===== src/rtl/reg_arb_pkg.sv =====
// Shared definitions for the two-port register-file arbiter: FSM encoding
// and port index constants.
package reg_arb_pkg;

    typedef enum logic [1:0] {
        IDLE  = 2'd0,
        ISSUE = 2'd1,
        WAIT  = 2'd2,
        DONE  = 2'd3
    } state_t;

    localparam logic PORT0 = 1'b0;
    localparam logic PORT1 = 1'b1;

endpackage


===== src/rtl/reg_arb_rr_pick.sv =====
// Two-input round-robin selector: a lone request wins outright, a tie goes
// to the port named by prio.
module reg_arb_rr_pick
    import reg_arb_pkg::*;
(
    input  logic req0,
    input  logic req1,
    input  logic prio,
    output logic gnt_valid,
    output logic gnt_idx
);

    always_comb begin
        gnt_valid = req0 | req1;
        gnt_idx   = PORT0;
        if (req0 && req1) begin
            gnt_idx = prio;
        end else if (req1) begin
            gnt_idx = PORT1;
        end
    end

endmodule


===== src/rtl/reg_file_arbiter.sv =====
// Shares one register-file port between two requesters: round-robin grant,
// one transaction in flight, read timeout and per-port completion ack.
module reg_file_arbiter
    import reg_arb_pkg::*;
#(
    parameter int DATA_WIDTH = 8,
    parameter int ADDR_WIDTH = 4,
    parameter int TIMEOUT    = 15
) (
    input  logic                  clk,
    input  logic                  rst,
    input  logic                  p0_req,
    input  logic                  p0_we,
    input  logic [ADDR_WIDTH-1:0] p0_addr,
    input  logic [DATA_WIDTH-1:0] p0_wdata,
    input  logic                  p1_req,
    input  logic                  p1_we,
    input  logic [ADDR_WIDTH-1:0] p1_addr,
    input  logic [DATA_WIDTH-1:0] p1_wdata,
    output logic                  p0_ack,
    output logic                  p1_ack,
    output logic [DATA_WIDTH-1:0] rsp_data,
    output logic                  rsp_err,
    output logic                  busy,
    output logic                  WrEn,
    output logic                  RdEn,
    output logic [ADDR_WIDTH-1:0] Address,
    output logic [DATA_WIDTH-1:0] Wr_D,
    input  logic [DATA_WIDTH-1:0] RdData,
    input  logic                  RdData_Valid
);

    localparam logic [7:0] TO_LAST = 8'(TIMEOUT - 1);

    state_t                state_reg, state_next;
    logic                  prio_reg;
    logic                  owner_reg;
    logic                  we_reg;
    logic [ADDR_WIDTH-1:0] addr_reg;
    logic [DATA_WIDTH-1:0] wdata_reg;
    logic [7:0]            cnt_reg;
    logic [DATA_WIDTH-1:0] rsp_data_reg;
    logic                  rsp_err_reg;
    logic                  gnt_valid;
    logic                  gnt_idx;
    logic                  timeout_hit;

    reg_arb_rr_pick u_pick (
        .req0      (p0_req),
        .req1      (p1_req),
        .prio      (prio_reg),
        .gnt_valid (gnt_valid),
        .gnt_idx   (gnt_idx)
    );

    assign timeout_hit = (cnt_reg == TO_LAST);

    always_ff @(posedge clk or posedge rst) begin
        if (rst) begin
            state_reg <= IDLE;
        end else begin
            state_reg <= state_next;
        end
    end

    always_comb begin
        state_next = state_reg;
        case (state_reg)
            IDLE:    if (gnt_valid) state_next = ISSUE;
            ISSUE:   state_next = we_reg ? DONE : WAIT;
            WAIT:    if (RdData_Valid || timeout_hit) state_next = DONE;
            DONE:    state_next = IDLE;
            default: state_next = IDLE;
        endcase
    end

    // Request fields are captured only at grant; the latched address and
    // data double as the registered register-file bus, so they hold the
    // last issued values between transactions.
    always_ff @(posedge clk or posedge rst) begin
        if (rst) begin
            prio_reg     <= PORT0;
            owner_reg    <= PORT0;
            we_reg       <= 1'b0;
            addr_reg     <= '0;
            wdata_reg    <= '0;
            cnt_reg      <= '0;
            rsp_data_reg <= '0;
            rsp_err_reg  <= 1'b0;
        end else begin
            case (state_reg)
                IDLE: begin
                    if (gnt_valid) begin
                        owner_reg <= gnt_idx;
                        we_reg    <= (gnt_idx == PORT1) ? p1_we    : p0_we;
                        addr_reg  <= (gnt_idx == PORT1) ? p1_addr  : p0_addr;
                        wdata_reg <= (gnt_idx == PORT1) ? p1_wdata : p0_wdata;
                    end
                end
                ISSUE: begin
                    cnt_reg <= '0;
                    if (we_reg) rsp_err_reg <= 1'b0;
                end
                WAIT: begin
                    // Valid data takes precedence over a coincident timeout.
                    if (RdData_Valid) begin
                        rsp_data_reg <= RdData;
                        rsp_err_reg  <= 1'b0;
                    end else if (timeout_hit) begin
                        rsp_data_reg <= '0;
                        rsp_err_reg  <= 1'b1;
                    end else begin
                        cnt_reg <= cnt_reg + 8'd1;
                    end
                end
                DONE: prio_reg <= ~owner_reg;
                default: ;
            endcase
        end
    end

    assign WrEn     = (state_reg == ISSUE) &&  we_reg;
    assign RdEn     = (state_reg == ISSUE) && !we_reg;
    assign Address  = addr_reg;
    assign Wr_D     = wdata_reg;
    assign p0_ack   = (state_reg == DONE) && (owner_reg == PORT0);
    assign p1_ack   = (state_reg == DONE) && (owner_reg == PORT1);
    assign busy     = (state_reg != IDLE);
    assign rsp_data = rsp_data_reg;
    assign rsp_err  = rsp_err_reg;

endmodule


===== config.mk =====
export PLATFORM = asap7
export DESIGN_NAME = reg_file_arbiter
export DESIGN_NICKNAME = d
export VERILOG_FILES = /design/src/rtl/reg_arb_pkg.sv /design/src/rtl/reg_arb_rr_pick.sv /design/src/rtl/reg_file_arbiter.sv
export SDC_FILE = /design/constraint.sdc
export NUM_CORES = 1
export LEC_CHECK = 0
export BUFFER_PORTS_ARGS = -buffer_cell BUFx4_ASAP7_75t_R
export CORE_UTILIZATION = 25
export CORNER = TC
export CTS_BUF_LIST = BUFx16f_ASAP7_75t_R
export CTS_CLUSTER_SIZE = 24
export DETAILED_ROUTE_END_ITERATION = 7
export PLACE_DENSITY = 0.52
export SLEW_MARGIN = 5
export SYNTH_ARGS = -nofsm -noshare
export SYNTH_HDL_FRONTEND = slang
export SYNTH_HIERARCHICAL = 1
export SYNTH_MINIMUM_KEEP_SIZE = 0
export SYNTH_SLANG_ARGS = --single-unit

===== constraint.sdc =====
# times in ps, capacitances in fF
create_clock -name clk -period 510 [get_ports clk]
set_clock_uncertainty 15 [all_clocks]
set_input_delay 25.5 -clock clk [delete_from_list [all_inputs] [get_ports clk]]
set_output_delay 25.5 -clock clk [all_outputs]
set_load 2 [all_outputs]

==> summary.txt, run 1 <==
Status: finished, final reports clean
Setup violations, final: 0
Hold Crit Class: input pin to flip-flop
Largest net degree at the start of global routing: 35
Final Power: 0.444 mW
CTS Buf Count: 5
Avg WL per Cell: 1.48 um
Fill cells: 548
Post-CTS Hold Buffers: 0
CTS tree: built
Worst endpoint required time: 470 ps
Finished Layout Cells: 368
Core region area: 106 um^2
Crit end category: output pin
CTS Sinks: 34
DP HPWL: 428 um
Commonest cells after routing, fill and taps aside: 64 x BUFx4, 43 x INVx1, 34 x DFFASRHQNx1, 34 x TIEHIx1, 17 x NAND2x1
DR DRC count: 0
Die height: 12.4 um
Placer Congestion: 0.509
Grt ovf: 0
Worst-Margin Slew: 121 ps
Sequential cell area fraction in the yosys report: 0.473
Top achievable clock speed: 3410 MHz
Post-Synthesis Cells: 199
Starting Density: 0.256
Compound-Gate Fraction of Synth Area: 0.221
Post-synth cell types: 29
DRT Wirelength: 544 um
Number of setup buffers added after CTS: 0
CP Data Arrival Time: 253 ps
Startpoint types: flip-flop
Total Negative Setup Slacks: 0 ps
Final hold vios: 0
Tmin final: 293 ps
Cell Pwr Density: 11700 mW/mm^2
CP startpoint: state_reg[1]
Post-cts resize count: 0
Synth warnings: 33
Syn Area/Cell: 0.137 um^2
Clk slew on worst S/H paths: 9 ps
Synthesized cell area: 27.2 um^2
Post-Place Cell Area: 36.4 um^2
Root Driver: BUFx16f
Period utilisation layout: 0.575
1st-iter DRT viols: 93
Main combinational cell family by area after synthesis: compound AO/OA/AOI/OAI gates
I/O pin total: 65
Detailed-route via count: 2015
Nets: 331
IO buf count: 64
Share of layout cells above drive strength 1: 0.380
Largest area contributor in the netlist: DFFASRHQNx1
Die W: 12.4 um
Leading cell type in the layout, fill and taps excluded: BUFx4
Critical path type: flip-flop to output pin
Clock latency on the worst-skew pair: 40 ps
Placed cell count: 361
Hold Startpoint: RdData[4]
DR vias/cell: 5.48
H-tree Lvls: 2
Row count: 38
Final design instance area without fill: 38.1 um^2
Relative slew slack: 0.621
Post-synthesis register bit count: 34
Max-cap check violation count: 0
Top post-synthesis cells by area: DFFASRHQNx1 47%, INVx1 6.9%, AOI21x1 6.0%
Post-synthesis simple-gate area fraction: 0.178
Area delta synth->final: 39.8%
Routed Antenna Nets: 0
Xor/xnor share of the synthesized area: 0.0118
Die ar.: 155 um^2
First-pass GRT wire length: 900 um
Yosys top cell area share: 0.473
Pre-CTS WS: 230 ps
Crit Reg-Reg Startpoint: cnt_reg[4]
Max-slew violations: 0
Max FO, Critical Path: 9
Setup ws final: 217 ps
Number of global-route vias before repair: 2011
First-pass iteration count of the detailed router: 2
Adder-Cell Fraction of Synth Area: 0
GR Util All Layers: 0.0452
RSZ-0062 raised after global routing: no
Clk buf depth: 2
Maximum VDD drop: 0.00288 V
Leak: 28.2 nW
# diodes: 0
-- worst paths after layout --
check,end,slack (ps),cells past startpoint
worst max-delay path,WrEn,217,3
worst min-delay path,rsp_data[4],4,2
worst max register to register,cnt_reg[4],226,5
worst min register to register,Wr_D[0],42,1
max in group asynchronous,Address[3],437,3
min in group asynchronous,rsp_data[4],16,3
-- power breakdown --
group / internal [mW] / total (mW) / leakage (nW) / switching (mW)
sequential: 0.120 / 0.145 / 5.79 / 0.0253
clock: 0.0685 / 0.101 / 2.66 / 0.0328
combinational: 0.103 / 0.197 / 19.8 / 0.0948
-- cell usage after synthesis, drive strengths merged --
| cell | instances |
|---|---|
| OA21 | 8 |
| AO32 | 8 |
| AND3 | 6 |
| AND2 | 5 |
| NOR3 | 1 |
| OAI22 | 2 |
| AOI21 | 14 |
| OR2 | 5 |
| NAND2 | 17 |
| AND4 | 4 |
| OR3 | 7 |
| XNOR2 | 1 |
| XOR2 | 1 |
| DFFASRHQN | 34 |
| OA211 | 14 |
| AO21 | 4 |
| OAI21 | 3 |
| TIEHI | 1 |
| NOR2 | 8 |
| BUF | 12 |
| INV | 44 |
-- stage by stage --
stage / hold WS (ps) / utilization
floorplan: 21.4 / -
CTS: 3.63 / 0.358
global route: 2.45 / 0.358
finish: 4.18 / 0.358
global placement: 42.9 / 0.342
detailed placement: 42.8 / 0.342
-- kinds of logic (layout without fill, tap and decap cells) --
group | after synthesis | after routing
buffers and inverters | 56 | 116
AO/OA/AOI/OAI | 53 | 53
AND/OR/NAND/NOR | 53 | 53
flip-flops | 34 | 34
XOR/XNOR | 2 | 2
other | 1 | 34
-- final cells by class --
| type | count | area [um^2] | area share |
|---|---|---|---|
| tie | 34 | 1.49 | 0.0391 |
| timing repair buffer | 65 | 6.62 | 0.174 |
| sequential | 34 | 12.9 | 0.338 |
| inverter | 44 | 1.97 | 0.0517 |
| clock inverter | 2 | 0.117 | 0.00306 |
| multi-input combinational | 108 | 11.2 | 0.294 |
| tap | 76 | 2.22 | 0.0582 |
| clock buffer | 5 | 1.60 | 0.0421 |
-- worst max-delay path: stages (launching register included) --
cell	delay, ps
DFFASRHQNx1	86
NAND2x1	54
NOR2x1	34
BUFx4	37
-- per-layer routing --
layer | up-vias | global-route usage | share of wire | routed length (um)
M1 | 797 | - | - | -
M7 | - | 0 | 0 | 0
M2 | 1087 | 0.0961 | 0.41 | 221
M4 | 34 | 0.0282 | 0.099 | 54
M3 | 97 | 0.0852 | 0.45 | 244
M5 | 0 | 0.0136 | 0.042 | 23
M6 | 0 | 0 | 0 | 0
Note: power is estimated with default switching activity, not from simulation.
==> run 2: changes to the inputs <==
--- a/config.mk
+++ b/config.mk
@@ -5,6 +5,7 @@
 export SDC_FILE = /design/constraint.sdc
 export NUM_CORES = 1
 export LEC_CHECK = 0
+export ABC_AREA = 1
 export BUFFER_PORTS_ARGS = -buffer_cell BUFx4_ASAP7_75t_R
 export CORE_UTILIZATION = 25
 export CORNER = TC
==> constraint.sdc (replaced) <==
# times in ps, capacitances in fF
create_clock -name clk -period 280 [get_ports clk]
set_clock_uncertainty 15 [all_clocks]
set_input_delay 14 -clock clk [delete_from_list [all_inputs] [get_ports clk]]
set_output_delay 14 -clock clk [all_outputs]
set_load 2 [all_outputs]
==> run 2 against run 1 <==
First-iteration DRC count shrank 40%. Via count grew 9.8%. Routed wire length grew 13%. Non-clock buffer count grew 19. Sequential power grew 88%. Combinational power grew 120%. Count of clock-buffer cells in the layout is the same. Critical path type unchanged. Largest power group unchanged. Highest routed layer unchanged.
==> summary.txt, run 2 <==
Status: finished, final reports clean (unchanged)
Die height: 13 um (was 12.4 um)
First-pass iteration count of the detailed router: 3 (was 2)
Crit path max-delay cell type: DFFASRHQNx1 (unchanged)
CP Data Arrival Time: 233 ps (was 253 ps)
Top post-synthesis cells by area: DFFASRHQNx1 43%, NAND2x1 9.8%, AO21x1 5.2% (was DFFASRHQNx1 47%, INVx1 6.9%, AOI21x1 6.0%)
Detailed-route via count: 2213 (was 2015)
Setup ws final: 18.5 ps (was 217 ps)
Clock latency on the worst-skew pair: 40 ps (about the same)
Yosys top cell area share: 0.426 (was 0.473)
Clk slew on worst S/H paths: 10 ps (was 9 ps)
Maximum VDD drop: 0.00706 V (was 0.00288 V)
Root Driver: BUFx16f (unchanged)
Routed Antenna Nets: 0 (unchanged)
R2R cell count: 8 (was 5)
Top achievable clock speed: 3820 MHz
Switching part of the total: 0.370 (was 0.344)
DR DRC count: 0 (unchanged)
Crit end category: output pin (unchanged)
Setup violations, final: 0 (unchanged)
Worst reg-to-reg setup slack: 22 ps (was 226 ps)
Largest area contributor in the netlist: DFFASRHQNx1 (unchanged)
Die W: 13 um (was 12.4 um)
1st-iter DRT viols: 56 (was 93)
Asr flop ratio synth: 1.00 (unchanged)
Pre-CTS WS: 22.1 ps (was 230 ps)
Placer Congestion: 0.565 (was 0.509)
Crit Reg-Reg Endpoint: cnt_reg[7] (was cnt_reg[4])
Final hold vios: 0 (unchanged)
Max stage delay on crit path: 79 ps (was 86 ps)
Startpoint types: flip-flop (unchanged)
Synthesized cell area: 30.3 um^2 (was 27.2 um^2)
Critical path type: flip-flop to output pin (unchanged)
Cell Pwr Density: 20900 mW/mm^2 (was 11700 mW/mm^2)
Post-cts resize count: 0 (unchanged)
Gate power share: 0.486 (was 0.445)
Worst endpoint required time: 251 ps (was 470 ps)
First-pass GRT wire length: 1.02 mm (was 900 um)
Share of layout cells above drive strength 1: 0.402 (was 0.380)
Max-cap check violation count: 0 (unchanged)
Max-slew violations: 0 (unchanged)
Row count: 40 (was 38)
Largest net degree at the start of global routing: 35 (unchanged)
Core region area: 118 um^2 (was 106 um^2)
Post-Synthesis Cells: 227 (was 199)
Number of global-route vias before repair: 2239 (was 2011)
Post-synth cell types: 29 (unchanged)
Max FO, Critical Path: 6 (was 9)
Avg WL per Cell: 1.46 um (was 1.48 um)
Finished Layout Cells: 423 (was 368)
I/O pin total: 65 (unchanged)
CP startpoint: state_reg[0] (was state_reg[1])
Synth warnings: 33 (unchanged)
Primary FF master, synth: DFFASRHQNx1 (unchanged)
Commonest cells after routing, fill and taps aside: 64 x BUFx4, 37 x INVx1, 34 x DFFASRHQNx1, 34 x TIEHIx1, 34 x NAND2x1 (was 64 x BUFx4, 43 x INVx1, 34 x DFFASRHQNx1, 34 x TIEHIx1, 17 x NAND2x1)
Buf/Inv on CP: 2 (was 1)
DRT Wirelength: 617 um (was 544 um)
Worst-Margin Slew: 104 ps (was 121 ps)
Die ar.: 169 um^2 (was 155 um^2)
Leak: 33.3 nW (was 28.2 nW)
Core Util, Final: 0.365 (was 0.358)
GR Util All Layers: 0.0472 (was 0.0452)
M3 WL: 284 um (was 244 um)
Nets: 381 (was 331)
IO buf count: 64 (unchanged)
Tmin final: 262 ps
Total Negative Setup Slacks: 0 ps (unchanged)
Register share of total power: 0.301 (was 0.327)
Clock share of power: 0.213 (was 0.228)
Placed cell count: 407 (was 361)
Internal power: 0.570 mW (was 0.291 mW)
CP Depth: 3 (unchanged)
Most common library cells after synthesis: 36 x INVx1, 34 x DFFASRHQNx1, 34 x NAND2x1 (was 43 x INVx1, 34 x DFFASRHQNx1, 17 x NAND2x1)
CTS tree: built (unchanged)
# diodes: 0 (unchanged)
Hold WS: 3.13 ps (was 4.18 ps)
Post-synthesis register bit count: 34 (unchanged)
Sequential cell area fraction in the yosys report: 0.426 (was 0.473)
DP HPWL: 481 um (was 428 um)
Period utilisation layout: 0.934
Switching power: 0.334 mW (was 0.153 mW)
Area delta synth->final: 42.9% (was 39.8%)
DR vias/cell: 5.23 (was 5.48)
Clk buf depth: 2 (unchanged)
Hold Crit Class: input pin to async pin (was input pin to flip-flop)
Relative slew slack: 0.676 (was 0.621)
Post-Place Cell Area: 40.9 um^2 (was 36.4 um^2)
CP delay by family, top: flip-flops (was simple AND/OR/NAND/NOR gates)
Final Power: 0.904 mW (was 0.444 mW)
Top-count cell post-synth: INVx1 (unchanged)
Final design instance area without fill: 43.2 um^2 (was 38.1 um^2)
WL M2: 237 um (was 221 um)
Worst path cell trace: INVx2, AND3x1, BUFx4 (was NAND2x1, NOR2x1, BUFx4)
M4 Wirelength: 79 um (was 54 um)
CTS Sinks: 34 (unchanged)
Syn Area/Cell: 0.133 um^2 (was 0.137 um^2)
CTS Buf Count: 5 (unchanged)
Grt ovf: 0 (unchanged)
RSZ-0062 raised after global routing: no (unchanged)
Crit path to: WrEn (unchanged)
Leading cell type in the layout, fill and taps excluded: BUFx4 (unchanged)
H-tree Lvls: 2 (unchanged)
Crit Reg-Reg Startpoint: cnt_reg[0] (was cnt_reg[4])
Starting Density: 0.256 (about the same)
Fill cells: 611 (was 548)
[run 2: cells by family (layout without fill, tap and decap cells)]
family	Yosys count	count (layout)	share of synthesized area
simple gates	82	82	0.265
compound gates	57	57	0.204
buf+inv	51	134	0.0930
flops	34	34	0.426
xor+xnor	2	2	0.0106
other cells	1	34	0.00145
[run 2: worst register-to-register path, stage delays in order, from the launching register on]
cell and delay, ps:
DFFASRHQNx1 76, INVx2 22, NOR2x1 19, NAND2x2 18, OAI21x1 16, BUFx3 33, NOR2x1 18, NOR2x1 13
NOR2x1 11
[run 2: final cells by class]
class | instances | area (um^2) | share of cell area
tie cells | 34 | 1.49 | 0.0344
well taps | 80 | 2.33 | 0.0539
clock buffers | 5 | 1.60 | 0.0371
repair buffers | 84 | 8.22 | 0.190
flip-flops and latches | 34 | 12.9 | 0.298
inverters | 42 | 2.00 | 0.0462
clock inverters | 3 | 0.204 | 0.00472
multi-input cells | 141 | 14.5 | 0.335
[run 2: power groups by stage]
stage               clock network (mW)  logic, mW  registers [mW]
floorplan                            0      0.310           0.267
global placement                     0      0.443           0.274
detailed placement                   0      0.445           0.274
CTS                              0.196      0.447           0.273
global route                     0.201      0.465           0.276
finish                           0.192      0.440           0.272
[run 2: how the worst min path moves through the flow]
stage | endpoint | slack, ps | cells past startpoint
final | Address[0] | 3 | 3
after global routing | Wr_D[0] | 6 | 3
after CTS | Address[0] | 7 | 3
after detailed placement | rsp_data[2] | 34 | 3
after global placement | rsp_data[2] | 34 | 3
after floorplan | rsp_data[0] | 8 | 2
[run 2: repair_timing]
item | CTS | global route
hold endpoints to repair | 8 | 0
setup buffers | 0 | 0
setup endpoints to repair | 0 | 0
hold buffers | 8 | 0
[run 2: routing by layer]
metal | global-route usage | part of all wire | vias up
M3 | 0.0864 | 0.46 | 100
M6 | 0 | 0 | 0
M7 | 0 | 0 | -
M5 | 0.0121 | 0.026 | 0
M4 | 0.0364 | 0.13 | 30
M2 | 0.0989 | 0.38 | 1181
M1 | - | - | 902
==> run 3: changes to the inputs <==
--- a/config.mk
+++ b/config.mk
@@ -7,13 +7,14 @@
 export LEC_CHECK = 0
 export ABC_AREA = 1
 export BUFFER_PORTS_ARGS = -buffer_cell BUFx4_ASAP7_75t_R
+export CELL_PAD_IN_SITES_DETAIL_PLACEMENT = 0
+export CELL_PAD_IN_SITES_GLOBAL_PLACEMENT = 1
 export CORE_UTILIZATION = 25
 export CORNER = TC
 export CTS_BUF_LIST = BUFx16f_ASAP7_75t_R
 export CTS_CLUSTER_SIZE = 24
 export DETAILED_ROUTE_END_ITERATION = 7
-export PLACE_DENSITY = 0.52
-export SLEW_MARGIN = 5
+export PLACE_DENSITY = 0.61
 export SYNTH_ARGS = -nofsm -noshare
 export SYNTH_HDL_FRONTEND = slang
 export SYNTH_HIERARCHICAL = 1
==> run 3 against run 2 <==
Maximum frequency is 2.8% lower. Highest routed layer unchanged. Via count is 0.95% higher. Design area is 1.2% higher. Non-clock buffer count is 6 higher.
==> summary.txt, run 3 (synthesis results as in run 2) <==
Share of layout cells above drive strength 1: 0.410 (was 0.402)
H-tree Lvls: 2 (unchanged)
Number of global-route vias before repair: 2235 (was 2239)
Avg WL per Cell: 1.44 um (was 1.46 um)
Post-cts resize count: 0 (unchanged)
# diodes: 0 (unchanged)
Starting Density: 0.256 (unchanged)
Critical path type: flip-flop to output pin (unchanged)
Placer Congestion: 0.520 (was 0.565)
Die W: 13 um (unchanged)
Area delta synth->final: 44.7% (was 42.9%)
Routed Antenna Nets: 0 (unchanged)
First-pass iteration count of the detailed router: 2 (was 3)
Maximum VDD drop: 0.00717 V (was 0.00706 V)
Crit Reg-Reg Startpoint: state_reg[1] (was cnt_reg[0])
Number of setup buffers added after CTS: 0 (unchanged)
Commonest cells after routing, fill and taps aside: 64 x BUFx4, 38 x INVx1, 34 x DFFASRHQNx1, 34 x TIEHIx1, 34 x NAND2x1 (was 64 x BUFx4, 37 x INVx1, 34 x DFFASRHQNx1, 34 x TIEHIx1, 34 x NAND2x1)
Post-CTS Hold Buffers: 8 (unchanged)
Cell Pwr Density: 20800 mW/mm^2 (was 20900 mW/mm^2)
Relative slew slack: 0.679 (was 0.676)
Detailed-route via count: 2234 (was 2213)
DR DRC count: 0 (unchanged)
CP Data Arrival Time: 240 ps (was 233 ps)
Leak: 34.3 nW (was 33.3 nW)
Nets: 387 (was 381)
I/O pin total: 65 (unchanged)
Max-slew violations: 0 (unchanged)
Worst endpoint required time: 251 ps (about the same)
Hold Crit Class: input pin to async pin (unchanged)
CTS Buf Count: 5 (unchanged)
CTS Sinks: 34 (unchanged)
Status: finished, final reports clean (unchanged)
RSZ-0062 raised after global routing: no (unchanged)
DRT Wirelength: 617 um (unchanged)
DP HPWL: 490 um (was 481 um)
Max-cap check violation count: 0 (unchanged)
Die height: 13 um (unchanged)
Grt ovf: 0 (unchanged)
Clk buf depth: 2 (unchanged)
Startpoint types: flip-flop (unchanged)
DR vias/cell: 5.21 (was 5.23)
Clk slew on worst S/H paths: 10 ps (about the same)
Largest net degree at the start of global routing: 35 (unchanged)
Final Power: 0.909 mW (was 0.904 mW)
M3 WL: 265 um (was 284 um)
Final design instance area without fill: 43.8 um^2 (was 43.2 um^2)
Period utilisation layout: 0.960 (was 0.934)
Pre-CTS WS: 21.6 ps (was 22.1 ps)
Final hold vios: 0 (unchanged)
CP startpoint: state_reg[0] (unchanged)
1st-iter DRT viols: 53 (was 56)
M4 Wirelength: 75 um (was 79 um)
Core region area: 118 um^2 (unchanged)
WL M2: 251 um (was 237 um)
Post-Place Cell Area: 41.4 um^2 (was 40.9 um^2)
CTS tree: built (unchanged)
Row count: 40 (unchanged)
Leading cell type in the layout, fill and taps excluded: BUFx4 (unchanged)
Max FO, Critical Path: 5 (was 6)
Total Negative Setup Slacks: 0 ps (unchanged)
First-pass GRT wire length: 1.03 mm (was 1.02 mm)
Die ar.: 169 um^2 (unchanged)
GR Util All Layers: 0.0477 (was 0.0472)
Worst-Margin Slew: 103 ps (was 104 ps)
Setup violations, final: 0 (unchanged)
Tmin final: 269 ps (was 262 ps)
Top achievable clock speed: 3720 MHz (was 3820 MHz)
IO buf count: 64 (unchanged)
Root Driver: BUFx16f (unchanged)
Setup ws final: 11.1 ps (was 18.5 ps)
Clock latency on the worst-skew pair: 41 ps (was 40 ps)
Crit end category: output pin (unchanged)
## run 3: cell types whose count changed in the layout (fill, tap and decap cells not counted)
cell    before  now
BUFx3       11   16
BUFx6f       1    2
INVx1       37   38
INVx2        5    4
INVx3        1    2
INVx5        1    0
## run 3: cell type report
class	instances	area [um^2]
Clock buffer	5	1.60
Tie cell	34	1.49
Clock inverter	3	0.160
Timing Repair Buffer	90	8.81
Fill cell	631	74.6
Multi-Input combinational cell	141	14.5
Sequential cell	34	12.9
Tap cell	80	2.33
Inverter	42	2.00
## run 3: routing by layer
| layer | vias up | global-route usage | part of all wire |
|---|---|---|---|
| M6 | 0 | 0 | 0 |
| M1 | 914 | - | - |
| M5 | 0 | 0.0166 | 0.039 |
| M2 | 1198 | 0.103 | 0.41 |
| M3 | 96 | 0.0851 | 0.43 |
| M7 | - | 0 | 0 |
| M4 | 26 | 0.0321 | 0.12 |
## run 3: critical path, stage by stage, from the launching register on
cell	delay [ps]
DFFASRHQNx1	79
INVx2	16
BUFx3	25
AND3x1	42
BUFx4	35
## run 3: power by group
part | leakage (nW) | internal, mW | switching [mW]
Sequential | 5.79 | 0.220 | 0.0494
Clock | 2.69 | 0.126 | 0.0627
Combinational | 25.9 | 0.231 | 0.220
## run 3: worst paths after layout
check	end	slack [ps]	depth (start not counted)
worst min register to register	rsp_data[1]	41	1
worst max register to register	cnt_reg[7]	25	7
worst min-delay path	Address[2]	4	3
max in group asynchronous	cnt_reg[2]	220	3
worst max-delay path	WrEn	11	4
min in group clk	rsp_data[2]	7	4
## run 3: stage by stage
stage / utilization / hold WS (ps) / std cells
2_1_floorplan: - / 7.97 / 260
3_3_place_gp: 0.350 / 34.2 / 413
3_5_place_dp: 0.350 / 34.2 / 413
4_1_cts: 0.370 / 7.01 / 429
5_1_grt: 0.370 / 8.25 / 429
6_report: 0.370 / 3.96 / 429
